==> config.mk <==
export PLATFORM = asap7
export DESIGN_NAME = accum_drain
export DESIGN_NICKNAME = d
export VERILOG_FILES = /design/src/rtl/accum_drain.sv
export SDC_FILE = /design/constraint.sdc
export NUM_CORES = 1
export LEC_CHECK = 0
export ABC_AREA = 1
export BUFFER_PORTS_ARGS = -buffer_cell BUFx2_ASAP7_75t_R
export CAP_MARGIN = 20
export CORE_ASPECT_RATIO = 1.25
export CORE_MARGIN = 1
export CORE_UTILIZATION = 50
export CORNER = TC
export CTS_BUF_LIST = BUFx8_ASAP7_75t_R
export DETAILED_ROUTE_END_ITERATION = 8
export PLACE_DENSITY_LB_ADDON = 0.3
export SKIP_CTS_REPAIR_TIMING = 1
export SLEW_MARGIN = 5
export SYNTH_ARGS = -nofsm -noshare
export SYNTH_HDL_FRONTEND = slang
export SYNTH_SLANG_ARGS = --single-unit
==> constraint.sdc <==
# times in ps, capacitances in fF
create_clock -name clk -period 340 [get_ports clk]
set_input_delay 17 -clock clk [delete_from_list [all_inputs] [get_ports clk]]
set_output_delay 17 -clock clk [all_outputs]
set_load 0.5 [all_outputs]
==> src/rtl/accum_drain.sv <==
// accum_drain
//   Drain sequencer for the accumulation table. On an accepted start it reads
//   num_rows consecutive table rows (wrapping past the top row), buffers the
//   read data in a 2-entry FIFO and streams each row out as one beat. When the
//   last beat has been accepted it spends one CLEAR cycle (pulsing tbl_clear if
//   clear_en was set at start) and one DONE cycle (done pulse), then returns
//   to IDLE.
//
// Ports
//   clk, rst_n      clock, asynchronous active-low reset
//   start           job request, honoured only in IDLE
//   base_addr       first row of the job (sampled on accepted start)
//   num_rows        rows to drain, 0..NUM_ACCUM_ROWS (sampled on start)
//   clear_en        zero the table after draining (sampled on start)
//   busy            high in DRAIN and CLEAR
//   done            one-cycle pulse in DONE
//   tbl_rd_en       per-column read enable (all bits identical)
//   tbl_rd_addr     row address replicated per column
//   tbl_rd_data     table read data, valid one cycle after tbl_rd_en
//   tbl_clear       per-column clear (all bits identical)
//   out_valid/out_ready/out_data/out_last  output beat stream
//
// Handshake: a beat transfers on a rising clk edge where out_valid and
// out_ready are both high. Once out_valid rises it stays high, with out_data
// and out_last unchanged, until that transfer happens. out_ready may be
// changed freely by the consumer.

module accum_drain #(
  parameter int DATA_WIDTH     = 16,
  parameter int MAX_OUT_ROWS   = 128,
  parameter int MAX_OUT_COLS   = 128,
  parameter int SYS_ARR_COLS   = 16,
  localparam int NUM_ACCUM_ROWS = MAX_OUT_ROWS * (MAX_OUT_COLS / SYS_ARR_COLS),
  localparam int ADDR_W         = $clog2(NUM_ACCUM_ROWS)
) (
  input  logic                               clk,
  input  logic                               rst_n,
  input  logic                               start,
  input  logic [ADDR_W-1:0]                  base_addr,
  input  logic [ADDR_W:0]                    num_rows,
  input  logic                               clear_en,
  output logic                               busy,
  output logic                               done,
  output logic [SYS_ARR_COLS-1:0]            tbl_rd_en,
  output logic [ADDR_W*SYS_ARR_COLS-1:0]     tbl_rd_addr,
  input  logic [DATA_WIDTH*SYS_ARR_COLS-1:0] tbl_rd_data,
  output logic [SYS_ARR_COLS-1:0]            tbl_clear,
  output logic                               out_valid,
  input  logic                               out_ready,
  output logic [DATA_WIDTH*SYS_ARR_COLS-1:0] out_data,
  output logic                               out_last
);

  localparam int RW = DATA_WIDTH * SYS_ARR_COLS;
  localparam logic [ADDR_W:0]   ONE_R     = 1;
  localparam logic [ADDR_W-1:0] ONE_A     = 1;
  localparam logic [ADDR_W-1:0] LAST_ADDR = ADDR_W'(NUM_ACCUM_ROWS - 1);

  typedef enum logic [1:0] {S_IDLE, S_DRAIN, S_CLEAR, S_DONE} state_t;

  state_t            state_q;
  logic [ADDR_W:0]   num_rows_q;
  logic              clr_en_q;
  logic [ADDR_W-1:0] addr_q;      // address of the next read to issue
  logic [ADDR_W:0]   issued_q;    // reads issued so far in this job
  logic [ADDR_W:0]   beats_q;     // beats accepted so far in this job
  logic              pend_q;      // read issued last cycle, data on tbl_rd_data now
  logic              pend_last_q; // that read was row num_rows-1
  logic [RW-1:0]     data_q [2];
  logic              last_q [2];
  logic              wr_ptr_q;
  logic              rd_ptr_q;
  logic [1:0]        cnt_q;

  logic              pop;
  logic              rd_go;
  logic [2:0]        occ;
  logic [1:0]        cnt_d;
  logic [ADDR_W-1:0] addr_d;

  // The read decided this cycle lands in the FIFO at the end of the next
  // cycle, so the only other unbuffered row is pend_q. Issuing while
  // (FIFO + pend - pop) < 2 keeps the FIFO within 2 entries yet still allows
  // one read per cycle when every beat is accepted.
  always_comb begin
    pop    = (cnt_q != 2'd0) & out_ready;
    occ    = {1'b0, cnt_q} + {2'b00, pend_q};
    rd_go  = (state_q == S_DRAIN) && (issued_q < num_rows_q) &&
             (occ < (3'd2 + {2'b00, pop}));
    cnt_d  = cnt_q + {1'b0, pend_q} - {1'b0, pop};
    addr_d = (addr_q == LAST_ADDR) ? '0 : addr_q + ONE_A;
  end

  assign busy        = (state_q == S_DRAIN) || (state_q == S_CLEAR);
  assign done        = (state_q == S_DONE);
  assign tbl_rd_en   = {SYS_ARR_COLS{rd_go}};
  assign tbl_rd_addr = {SYS_ARR_COLS{addr_q}};
  assign tbl_clear   = {SYS_ARR_COLS{(state_q == S_CLEAR) && clr_en_q}};
  assign out_valid   = (cnt_q != 2'd0);
  assign out_data    = data_q[rd_ptr_q];
  assign out_last    = out_valid & last_q[rd_ptr_q];

  always_ff @(posedge clk or negedge rst_n) begin
    if (!rst_n) begin
      state_q     <= S_IDLE;
      num_rows_q  <= '0;
      clr_en_q    <= 1'b0;
      addr_q      <= '0;
      issued_q    <= '0;
      beats_q     <= '0;
      pend_q      <= 1'b0;
      pend_last_q <= 1'b0;
      wr_ptr_q    <= 1'b0;
      rd_ptr_q    <= 1'b0;
      cnt_q       <= 2'd0;
      for (int i = 0; i < 2; i++) begin
        data_q[i] <= '0;
        last_q[i] <= 1'b0;
      end
    end else begin
      pend_q      <= rd_go;
      pend_last_q <= rd_go & (issued_q == num_rows_q - ONE_R);
      cnt_q       <= cnt_d;

      if (pend_q) begin
        data_q[wr_ptr_q] <= tbl_rd_data;
        last_q[wr_ptr_q] <= pend_last_q;
        wr_ptr_q         <= ~wr_ptr_q;
      end
      if (pop) begin
        rd_ptr_q <= ~rd_ptr_q;
      end
      if (rd_go) begin
        addr_q   <= addr_d;
        issued_q <= issued_q + ONE_R;
      end

      unique case (state_q)
        S_IDLE: begin
          if (start) begin
            num_rows_q <= num_rows;
            clr_en_q   <= clear_en;
            addr_q     <= base_addr;
            issued_q   <= '0;
            beats_q    <= '0;
            state_q    <= (num_rows == '0) ? S_CLEAR : S_DRAIN;
          end
        end
        S_DRAIN: begin
          if (pop) begin
            beats_q <= beats_q + ONE_R;
            if (beats_q == num_rows_q - ONE_R) begin
              state_q <= S_CLEAR;
            end
          end
        end
        S_CLEAR: state_q <= S_DONE;
        S_DONE:  state_q <= S_IDLE;
        default: state_q <= S_IDLE;
      endcase
    end
  end

endmodule

; ---- Word level (Yosys, flattened, before mapping)
; Cells that the tools add are included.
[totals]
mem_count = 0
ram_bits = 0
latch_bits = 0
word_cells = 83
ff_bits = 566
inputBits = 282
output_inout_bits = 452
rom_bits = 0
[classes]
bitwise_logic = 7
n_div = 0
n_eq_ne = 9
shifts = 0
n_reduce_logical = 12
mul = 0
addsub = 8
magnitude_cmp = 5
mux = 27
[ops]
columns = cell, n
row1 = two-way mux 256 bit, 4
row2 = bitwise mux 512 bit, 1
row3 = demux 256 bit (select 1 bit), 1
row4 = two-way mux 11 bit, 5
row5 = two-way mux 10 bit, 4
row6 = "adder 11 x 1 -> 11 bit, second input constant", 2
row7 = == test 11 bit, 2
row8 = one-hot mux 11 bit (2 select lines), 1
row9 = zero test 11 bit, 1
row10 = < comparator 11 bit, 1
row11 = "subtractor 11 x 1 -> 11 bit, second input constant", 1
row12 = "adder 10 x 1 -> 10 bit, second input constant", 1
row13 = "== test 10 bit, second input constant", 1
row14 = two-way mux 2 bit, 4
row15 = one-hot mux 2 bit (4 select lines), 1
row16 = AND reduction 3 bit, 2
row17 = "== test 2 bit, second input constant", 2
row18 = ">= comparator 2 bit, second input constant", 2
row19 = logical AND 1 bit, 4
row20 = two-way mux 1 bit, 4
row21 = "!= test 2 bit, second input constant", 2
row22 = NOT 1 -> 2 bit, 2
row23 = nonzero test 2 bit, 2
row24 = adder 2 x 1 -> 3 bit, 1
row25 = other kinds (14), 17

; ---- Longest topological paths before layout
; Gate-level depths: netlist (run 1).
[depth]
word_depth = 8
mapped_depth = 11
ltp_nobuf = 11

; ---- Worst setup path before layout (run 1)
; No wires, ideal clock.
[synth_timing]
kind = flip-flop to flip-flop
from = reg state_q[1]
to = reg issued_q[8]
path_slack_ps = 30.4
required_ps = 321.1
n_path_buf = 1
setup_ps = 18.9
path_stages_with_launch = 11
period_less_slack_ps = 309.6
t_arrival_ps = 290.7
path_cell_list = DFFASRHQNx1 INVx1 NOR2x2 OA21x2 AND3x1 NAND3x1 AOI21x1 BUFx4f NAND2x1 OAI21x1 OA21x2
[synth_between]
elab_chain_len = 6
word_cells_on_any_way = 7
cone_classes = eq/ne: 1 / mux: 3 / reduce/logical: 3
[synth_lines]
columns = element, line
row1 = start: declaration, 61  ; state_t state_q;
row2 = start signal: assignment, 146  ; state_q <= (num_rows == '0) ? S_CLEAR : S_DRAIN;
row3 = == test 2 x 1 -> 1 bit (*), 88  ; rd_go = (state_q == S_DRAIN) && (issued_q < num_rows_q) &&
row4 = logical AND 1 bit (*) (2 in series), 88
row5 = net rd_go, 76  ; logic rd_go;
row6 = two-way mux 11 bit (*), 133  ; if (rd_go) begin
row7 = two-way mux 11 bit, 140  ; if (start) begin
row8 = two-way mux 11 bit (*), 138  ; unique case (state_q)
row9 = end signal: assignment, 135  ; issued_q <= issued_q + ONE_R;
row10 = end: declaration, 65  ; logic [ADDR_W:0] issued_q;
; Mark *: on every way through the listed nets, which the timed path passes. The rest lies on a longest branch.
; A chain may end at the register's enable or synchronous reset.

; ---- Worst setup path after layout (run 1)
[layout_timing]
from = reg num_rows_q[9]
to = out tbl_rd_en[2]
[layout_between]
elab_chain_len = 3
[layout_lines]
columns = element, line
row1 = start: declaration, 62  ; logic [ADDR_W:0] num_rows_q;
row2 = start signal: assignment, 141  ; num_rows_q <= num_rows;
row3 = < comparator 11 bit, 88
row4 = logical AND 1 bit (2 in series), 88
row5 = end: declaration, 44  ; output logic [SYS_ARR_COLS-1:0] tbl_rd_en,
; No other way between the ends.

==> results of run 1 <==
[state kept, by name, summed over array words and instances (netlist names), 2 cells and up]
| signal | count |
|---|---|
| addr_q | 10 |
| issued_q | 11 |
| num_rows_q | 11 |
| data_q | 512 |
| cnt_q | 2 |
| state_q | 2 |
| last_q | 2 |
| beats_q | 11 |
[worst max-delay path, stage by stage, from the launching register on]
cell	delay, ps
DFFASRHQNx1	66
BUFx3	29
NOR2x1	14
NOR2x1	11
AND2x2	23
NAND2x1	16
NAND3x1	14
AOI21x1	23
BUFx6f	28
BUFx2	23
[where the power goes]
group | total (mW) | switching [mW] | internal, mW
logic | 7.94 | 3.75 | 4.19
registers | 3.92 | 0.642 | 3.27
clock network | 1.56 | 0.713 | 0.845
[worst max path at each step]
stage | from | to | slack, ps
2_1_floorplan | state_q[1] | issued_q[8] | 30
3_3_place_gp | num_rows_q[5] | addr_q[6] | 14
3_5_place_dp | num_rows_q[5] | addr_q[6] | 15
4_1_cts | num_rows_q[5] | tbl_rd_en[4] | -61
5_1_grt | num_rows_q[9] | tbl_rd_en[2] | -35
6_report | num_rows_q[9] | tbl_rd_en[2] | -20
[metrics by stage]
stage,instance area (um^2),total power [mW],worst slack (ps)
2_1_floorplan,450.0,8.733,30.42
3_3_place_gp,495.0,10.17,14.41
3_5_place_dp,495.0,10.22,15.02
4_1_cts,511.3,11.77,-60.58
5_1_grt,598.5,13.83,-34.81
6_report,598.5,13.41,-19.59
[synth_stat cells (3+ instances only)]
library cell / count
AND4x1: 3
XNOR2x1: 3
NOR3x1: 3
NAND2x2: 3
DFFASRHQNx1: 566
INVx2: 4
OR4x1: 7
AND2x2: 20
BUFx3: 7
AND3x1: 272
INVx1: 314
XOR2x2: 21
BUFx2: 385
NAND2x1: 40
AO21x1: 808
AOI21x1: 16
BUFx6f: 4
OR3x1: 8
NAND3x1: 11
OAI21x1: 20
OA21x2: 16
NOR2x1: 571
XNOR2x2: 7
[cell type report]
| cell class | instances | area (um^2) | area share [%] |
|---|---|---|---|
| clock buffer | 83 | 14.52 | 2.426 |
| sequential | 566 | 214.6 | 35.85 |
| tap | 301 | 8.777 | 1.467 |
| clock inverter | 35 | 1.764 | 0.2948 |
| multi-input combinational | 1845 | 170.8 | 28.55 |
| inverter | 318 | 14.06 | 2.348 |
| tie | 566 | 24.76 | 4.137 |
| timing repair buffer | 1839 | 149.2 | 24.93 |
[logic make-up (layout without fill, tap and decap cells)]
family / count (synthesis) / count (layout) / share of synthesized area (%)
AO/OA/AOI/OAI: 871 / 871 / 18.35
XOR/XNOR: 32 / 32 / 1.221
adder cells (fa/ha/maj): 2 / 2 / 0.06172
buffers and inverters: 716 / 2275 / 10.22
flip-flops: 566 / 566 / 50.46
other: 1 / 566 / 0.01029
AND/OR/NAND/NOR: 940 / 940 / 19.68
[routing by layer]
metal	up-vias	share of wire, %
M7	-	0
M6	0	0
M5	2	4.2
M4	509	16
M3	3493	51
M2	19720	29
M1	13490	-
==> results.txt, run 1 <==
grt M2 use: 27.45%
Clock transition at path regs: 16 ps
clock skew: 6.877 ps
Pwr per Cell Area: 22410 nW/um^2
clock sink total: 566
Period Utilization, post-route: 105.8%
first-pass GRT wire length: 15.74 mm
Final TNS setup: -490.1 ps
GR Overflow Total: 0
DRC viols: 0
Via-to-Cell Ratio: 6.702
Starting Density: 50.43%
Max Cap Viol: 0
vias in the first global route: 28700
Worst Hold Class: in -> reg
M3 WL post-DR: 6.295 mm
Longest Clk Path Bufs: 3
cells after synthesis: 3128
Core ar.: 843.3 um^2
commonest non-fill, non-tap cell in the layout: BUFx2
Seq/Total Area, Yosys: 50.46%
critical path required time: 323 ps
final hold slack: -35.74 ps
Least-Margin Pin Slew: 247.4 ps
grt peak-use layer: M2
DR iter-0 viols: 764
reg-to-reg endpoint: data_q[348]
Synth warnings: 1
M4 Use GR: 5.586%
IO Pins: 734
CTS buffer count: 67
Hold Startpoint: base_addr[5]
Worst-Skew Late Latency: 92 ps
Crit. End Element: output pin
Hold EP: addr_q[5]
area share of the largest cell type after synthesis: 50.46%
PnR worst setup slack: -19.59 ps
Detailed Routing Iterations Pass 1: 4
Setup-failing EPs final: 81
FFs w/ async S/R, synth: 100.0%
top cell type by total area after synthesis: DFFASRHQNx1
final core utilization: 70.97%
minimum clock period: 359.6 ps
Max H-tree Level: 3
post-synthesis register bit count: 566
gr usage total: 12.59%
Slew Limit Headroom: 22.69%
num rows: 120
final cell count without fillers: 5553
Post-layout nets: 5485
vias post-DR: 37220
Fill cells: 3660
Synth-to-Final Area Change: 40.74%
most frequent cells in the layout: BUFx2 (1603), AO21x1 (808), DFFASRHQNx1 (566), TIEHIx1 (566), NOR2x1 (509)
M3 Track Usage GR: 25.02%
pin count of the biggest net entering global routing: 175
Hold Path Depth: 3
ANT cells: 0
routability cong.: 0.5861
IO buf count: 733
Die X: 28.08 um
CTS Root Cell: BUFx8
CP Data Arrival Time: 343 ps
antenna viol nets, final: 0
Max Slew Vio Count: 0
DP HPWL: 7.479 mm
CP Class: reg -> out
CTS tree: done
Max Clk Rate: 2781 MHz
share of layout cells above drive strength 1: 39.45%
WL M2: 3.497 mm
ys flop type: DFFASRHQNx1
cell count after placement: 4431
die height: 34.61 um
Distinct cells, synth: 35
Leak: 425.1 nW
Area contributors post-synth: DFFASRHQNx1 (50%), AO21x1 (17%), NOR2x1 (12%)
outcome: complete, but fails checks
drt total wl: 12.25 mm
Mapped Area: 425.2 um^2
failing checks: hold timing, setup timing
Peak VDD IR: 14.72 mV
DR WL M4: 1.947 mm
startpoint types: register
final hold viol count: 147
FF-to-FF Start: pend_q
crit path max fanout: 16
RSZ-0062 raised after global routing: true
R2R setup slack: -8 ps
r2r worst-path depth: 6
Avg Cell Area, Syn: 0.1359 um^2
Wirelength per Cell: 2.207 um
Die ar.: 971.8 um^2
No activity file was read; power rests on OpenSTA's default activity.
==> run 2: changes to the inputs <==
- MAX_ROUTING_LAYER: unset -> M5
- TNS_END_PERCENT: unset -> 5
==> run 2 against run 1 <==
  * The run ends with hold timing, slew limit, setup timing unresolved
  * Critical path depth is 5 lower
  * Core utilization shrank 2.1 points
  * Critical endpoint is now data_q[353]
  * Combinational power decreased by 10%
  * Die area did not move
  * Critical path type is now reg -> reg
  * Largest cell class unchanged
==> results.txt, run 2 (synthesis results as in run 1) <==
DR iter-0 viols: 801
drt total wl: 11.44 mm
Max Slew Vio Count: 57
ANT cells: 0
pin count of the biggest net entering global routing: 182
outcome: complete, but fails checks
Worst-Skew Late Latency: 93 ps
M3 WL post-DR: 5.784 mm
share of layout cells above drive strength 1: 37.36%
Worst Hold Class: in -> reg
CP Class: reg -> reg
Hold Path Depth: 3
final cell count without fillers: 5461
R2R setup slack: -43 ps
critical path required time: 414 ps
die height: 34.61 um
Least-Margin Pin Slew: 413.1 ps
max FFs per register: 512
Crit. Startpoint: pend_q
CTS buffer count: 61
Starting Density: 50.43%
Slew Limit Headroom: -29.08%
num rows: 120
minimum clock period: 383.0 ps
vias in the first global route: 28480
CTS tree: done
CTS Root Cell: BUFx8
routability cong.: 0.6475
failing checks: hold timing, slew limit, setup timing
cell count after placement: 4424
gr usage total: 16.17%
CP Data Arrival Time: 457 ps
DP HPWL: 7.418 mm
Pwr per Cell Area: 21560 nW/um^2
Max Clk Rate: 2611 MHz
IO Pins: 734
Power Total: 12.52 mW
final hold viol count: 283
Clock transition at path regs: 15 ps
vias post-DR: 36110
multi-input logic area: 167.5 um^2
Setup-failing EPs final: 127
crit path max fanout: 126
GR Overflow Total: 0
antenna viol nets, final: 0
commonest non-fill, non-tap cell in the layout: BUFx2
FF-to-FF Start: pend_q
Synth-to-Final Area Change: 36.58%
final hold slack: -39.51 ps
Core ar.: 843.3 um^2
DRC viols: 0
Most flops, register: data_q
Max Cap Viol: 0
Longest Clk Path Bufs: 3
RSZ-0062 raised after global routing: true
Detailed Routing Iterations Pass 1: 4
Hold EP: addr_q[0]
Hold Startpoint: base_addr[0]
Period Utilization, post-route: 112.6%
Crit. End Element: register
Fill cells: 3877
Leak: 400.6 nW
IO buf count: 733
Wirelength per Cell: 2.094 um
Via-to-Cell Ratio: 6.613
startpoint types: register
clock sink total: 566
Die X: 28.08 um
PnR worst setup slack: -42.96 ps
Peak VDD IR: 10.21 mV
WL M2: 3.602 mm
first-pass GRT wire length: 15.58 mm
r2r worst-path depth: 4
Post-layout nets: 5391
clock skew: 5.675 ps
Max H-tree Level: 2
Seq. cell area: 214.6 um^2
most frequent cells in the layout: BUFx2 (1642), AO21x1 (808), NOR2x1 (567)
Die ar.: 971.8 um^2
reg-to-reg endpoint: data_q[353]
DR WL M4: 1.552 mm
-- run 2: through the flow --
| stage | instance area [um^2] | hold slack [ps] | util, % | TNS [ps] | setup WS [ps] |
|---|---|---|---|---|---|
| after floorplan | 450.0 | -4.163 | - | 0 | 30.42 |
| after global placement | 494.9 | 36.78 | 58.68 | 0 | 14.47 |
| after detailed placement | 494.9 | 36.81 | 58.68 | 0 | 9.891 |
| after CTS | 510.6 | -70.53 | 60.54 | -4097 | -63.93 |
| after global routing | 580.8 | -49.32 | 68.87 | -4946 | -47.32 |
| final | 580.8 | -39.51 | 68.87 | -2754 | -42.96 |
-- run 2: power by group --
part	switching (mW)	total, mW	internal, mW
logic	3.48	7.13	3.65
clock network	0.704	1.51	0.805
registers	0.615	3.89	3.27
total	4.80	12.5	7.73
-- run 2: layer usage --
layer	part of all wire (%)	track usage (%)
M7	0	-
M6	0	-
M5	4.4	3.820
M4	14	4.123
M3	51	24.70
M2	31	28.56
-- run 2: cell type report --
type                            instances  area share, %
Clock inverter                         35         0.3213
Timing Repair Buffer                 1751          23.33
Tap cell                              301          1.511
Inverter                              318          2.415
Sequential cell                       566          36.94
Clock buffer                           79          2.380
Tie cell                              566          4.263
Multi-Input combinational cell       1845          28.83
-- run 2: worst max-delay path, stage by stage (launching register included) --
cell and delay [ps]:
DFFASRHQNx1 89, INVx6 20, BUFx10 33, AND3x1 70
AO21x1 20
-- run 2: how the worst max path moves through the flow --
stage                        end  slack [ps]  cells past startpoint
floorplan            issued_q[8]          30                     10
global placement       addr_q[6]          14                     10
detailed placement     addr_q[8]          10                      9
CTS                 tbl_rd_en[1]         -64                      7
global route         data_q[353]         -47                      4
finish               data_q[353]         -43                      4
==> run 3: changes to the inputs <==
- RECOVER_POWER: unset -> 100
==> run 3 against run 2 <==
  * Die area stayed put
  * Highest routed layer unchanged
  * Via count is 0.15% lower
  * Maximum frequency is 2.2% lower
  * Wire length is 0.10% lower
  * The flow still finishes with violations (hold timing, slew limit, setup timing)
  * Global-route usage stayed put
  * Critical endpoint unchanged
  * Critical path type unchanged
==> results.txt, run 3 (synthesis results as in run 1) <==
PnR worst setup slack: -51.57 ps
Via-to-Cell Ratio: 6.603
Die X: 28.08 um
dpl ws: 9.891 ps
Max H-tree Level: 2
most frequent cells in the layout: BUFx2 (1659), AO21x1 (808), NOR2x1 (567)
minimum clock period: 391.6 ps
Die ar.: 971.8 um^2
Detailed Routing Iterations Pass 1: 4
Wirelength per Cell: 2.092 um
DP HPWL: 7.418 mm
first-pass GRT wire length: 15.58 mm
IO Pins: 734
Core ar.: 843.3 um^2
Slew Limit Headroom: -35.40%
Synth-to-Final Area Change: 36.23%
crit-path max cell delay: 89 ps
Hold Startpoint: base_addr[0]
CP cell instances: INVx6 > BUFx10 > AND3x1 > AO21x1
num rows: 120
Worst Hold Class: in -> reg
Max Cap Viol: 0
startpoint types: register
pin count of the biggest net entering global routing: 182
Power Total: 12.52 mW
vias post-DR: 36060
clock skew: 5.595 ps
commonest non-fill, non-tap cell in the layout: BUFx2
final hold viol count: 278
multi-input logic area: 167.5 um^2
outcome: complete, but fails checks
Setup-failing EPs final: 166
FF-to-FF Start: pend_q
CTS Root Cell: BUFx8
Post-layout nets: 5391
Peak VDD IR: 10.20 mV
antenna viol nets, final: 0
die height: 34.61 um
max FFs per register: 512
Leak: 398.0 nW
clock sink total: 566
CTS buffer count: 61
Period Utilization, post-route: 115.2%
ANT cells: 0
Least-Margin Pin Slew: 433.3 ps
Clock transition at path regs: 16 ps
Longest Clk Path Bufs: 3
Worst-Skew Late Latency: 93 ps
routability cong.: 0.6475
CP Data Arrival Time: 465 ps
DR iter-0 viols: 879
Starting Density: 50.43%
share of layout cells above drive strength 1: 37.36%
Final TNS setup: -3943 ps
Max Slew Vio Count: 206
Slowest cell on crit path: DFFASRHQNx1
Seq. cell area: 214.6 um^2
failing checks: hold timing, slew limit, setup timing
CP Class: reg -> reg
Crit. End Element: register
Max Clk Rate: 2554 MHz
CTS tree: done
final hold slack: -39.57 ps
IO buf count: 733
Pwr per Cell Area: 21610 nW/um^2
vias in the first global route: 28480
crit path max fanout: 126
Fill cells: 3899
critical path required time: 413 ps
RSZ-0062 raised after global routing: true
Most flops, register: data_q
drt total wl: 11.43 mm
DRC viols: 0
GR Overflow Total: 0
Crit. Startpoint: pend_q
final cell count without fillers: 5461
cell count after placement: 4424
gr usage total: 16.17%
run 3: changes by cell type in the layout (fill, tap and decap cells not counted):
cell,before,now
BUFx2,1642,1659
BUFx6f,31,25
BUFx3,53,48
BUFx10,12,9
BUFx8,81,79
BUFx24,5,4
run 3: final timing paths:
check	endpoint	depth (start not counted)	slack (ps)
max in group asynchronous	data_q[479]	6	49
worst min-delay path	addr_q[0]	3	-40
min in group asynchronous	data_q[358]	5	46
worst max register to register	data_q[353]	4	-52
worst max-delay path	data_q[353]	4	-52
worst min register to register	data_q[415]	2	69
run 3: through the flow:
step	instance area (um^2)	hold WS [ps]	util, %
after CTS	510.6	-70.53	60.54
after floorplan	450.0	-4.163	-
after global placement	494.9	36.78	58.68
after global routing	579.3	-49.32	68.69
final	579.3	-39.57	68.69
after detailed placement	494.9	36.81	58.68
run 3: cell type report:
cell class                      instances  share of cell area [%]
Clock buffer                           79                   2.386
Clock inverter                         35                  0.3222
Inverter                              318                   2.421
Multi-Input combinational cell       1845                   28.91
Sequential cell                       566                   37.04
Tap cell                              301                   1.515
Tie cell                              566                   4.274
Timing Repair Buffer                 1751                   23.14
run 3: per-layer routing:
| layer | wire [um] | up-vias | track usage (%) |
|---|---|---|---|
| M1 | - | 13310 | - |
| M7 | 0 | - | - |
| M6 | 0 | 0 | - |
| M2 | 3559 | 19200 | 28.56 |
| M5 | 504 | 0 | 3.820 |
| M3 | 5774 | 3064 | 24.70 |
| M4 | 1588 | 487 | 4.123 |
run 3: where the power goes:
part	internal (mW)	total [mW]	switching, mW	leakage, nW
Combinational	3.65	7.12	3.48	282
Sequential	3.27	3.89	0.614	95.5
Clock	0.805	1.51	0.703	20.3
run 3: worst max-delay path: cells and delay by family (launching register included):
family,cells,cell delay [ps]
compound gates,1,20
buf+inv,2,53
flops,1,89
simple gates,1,71
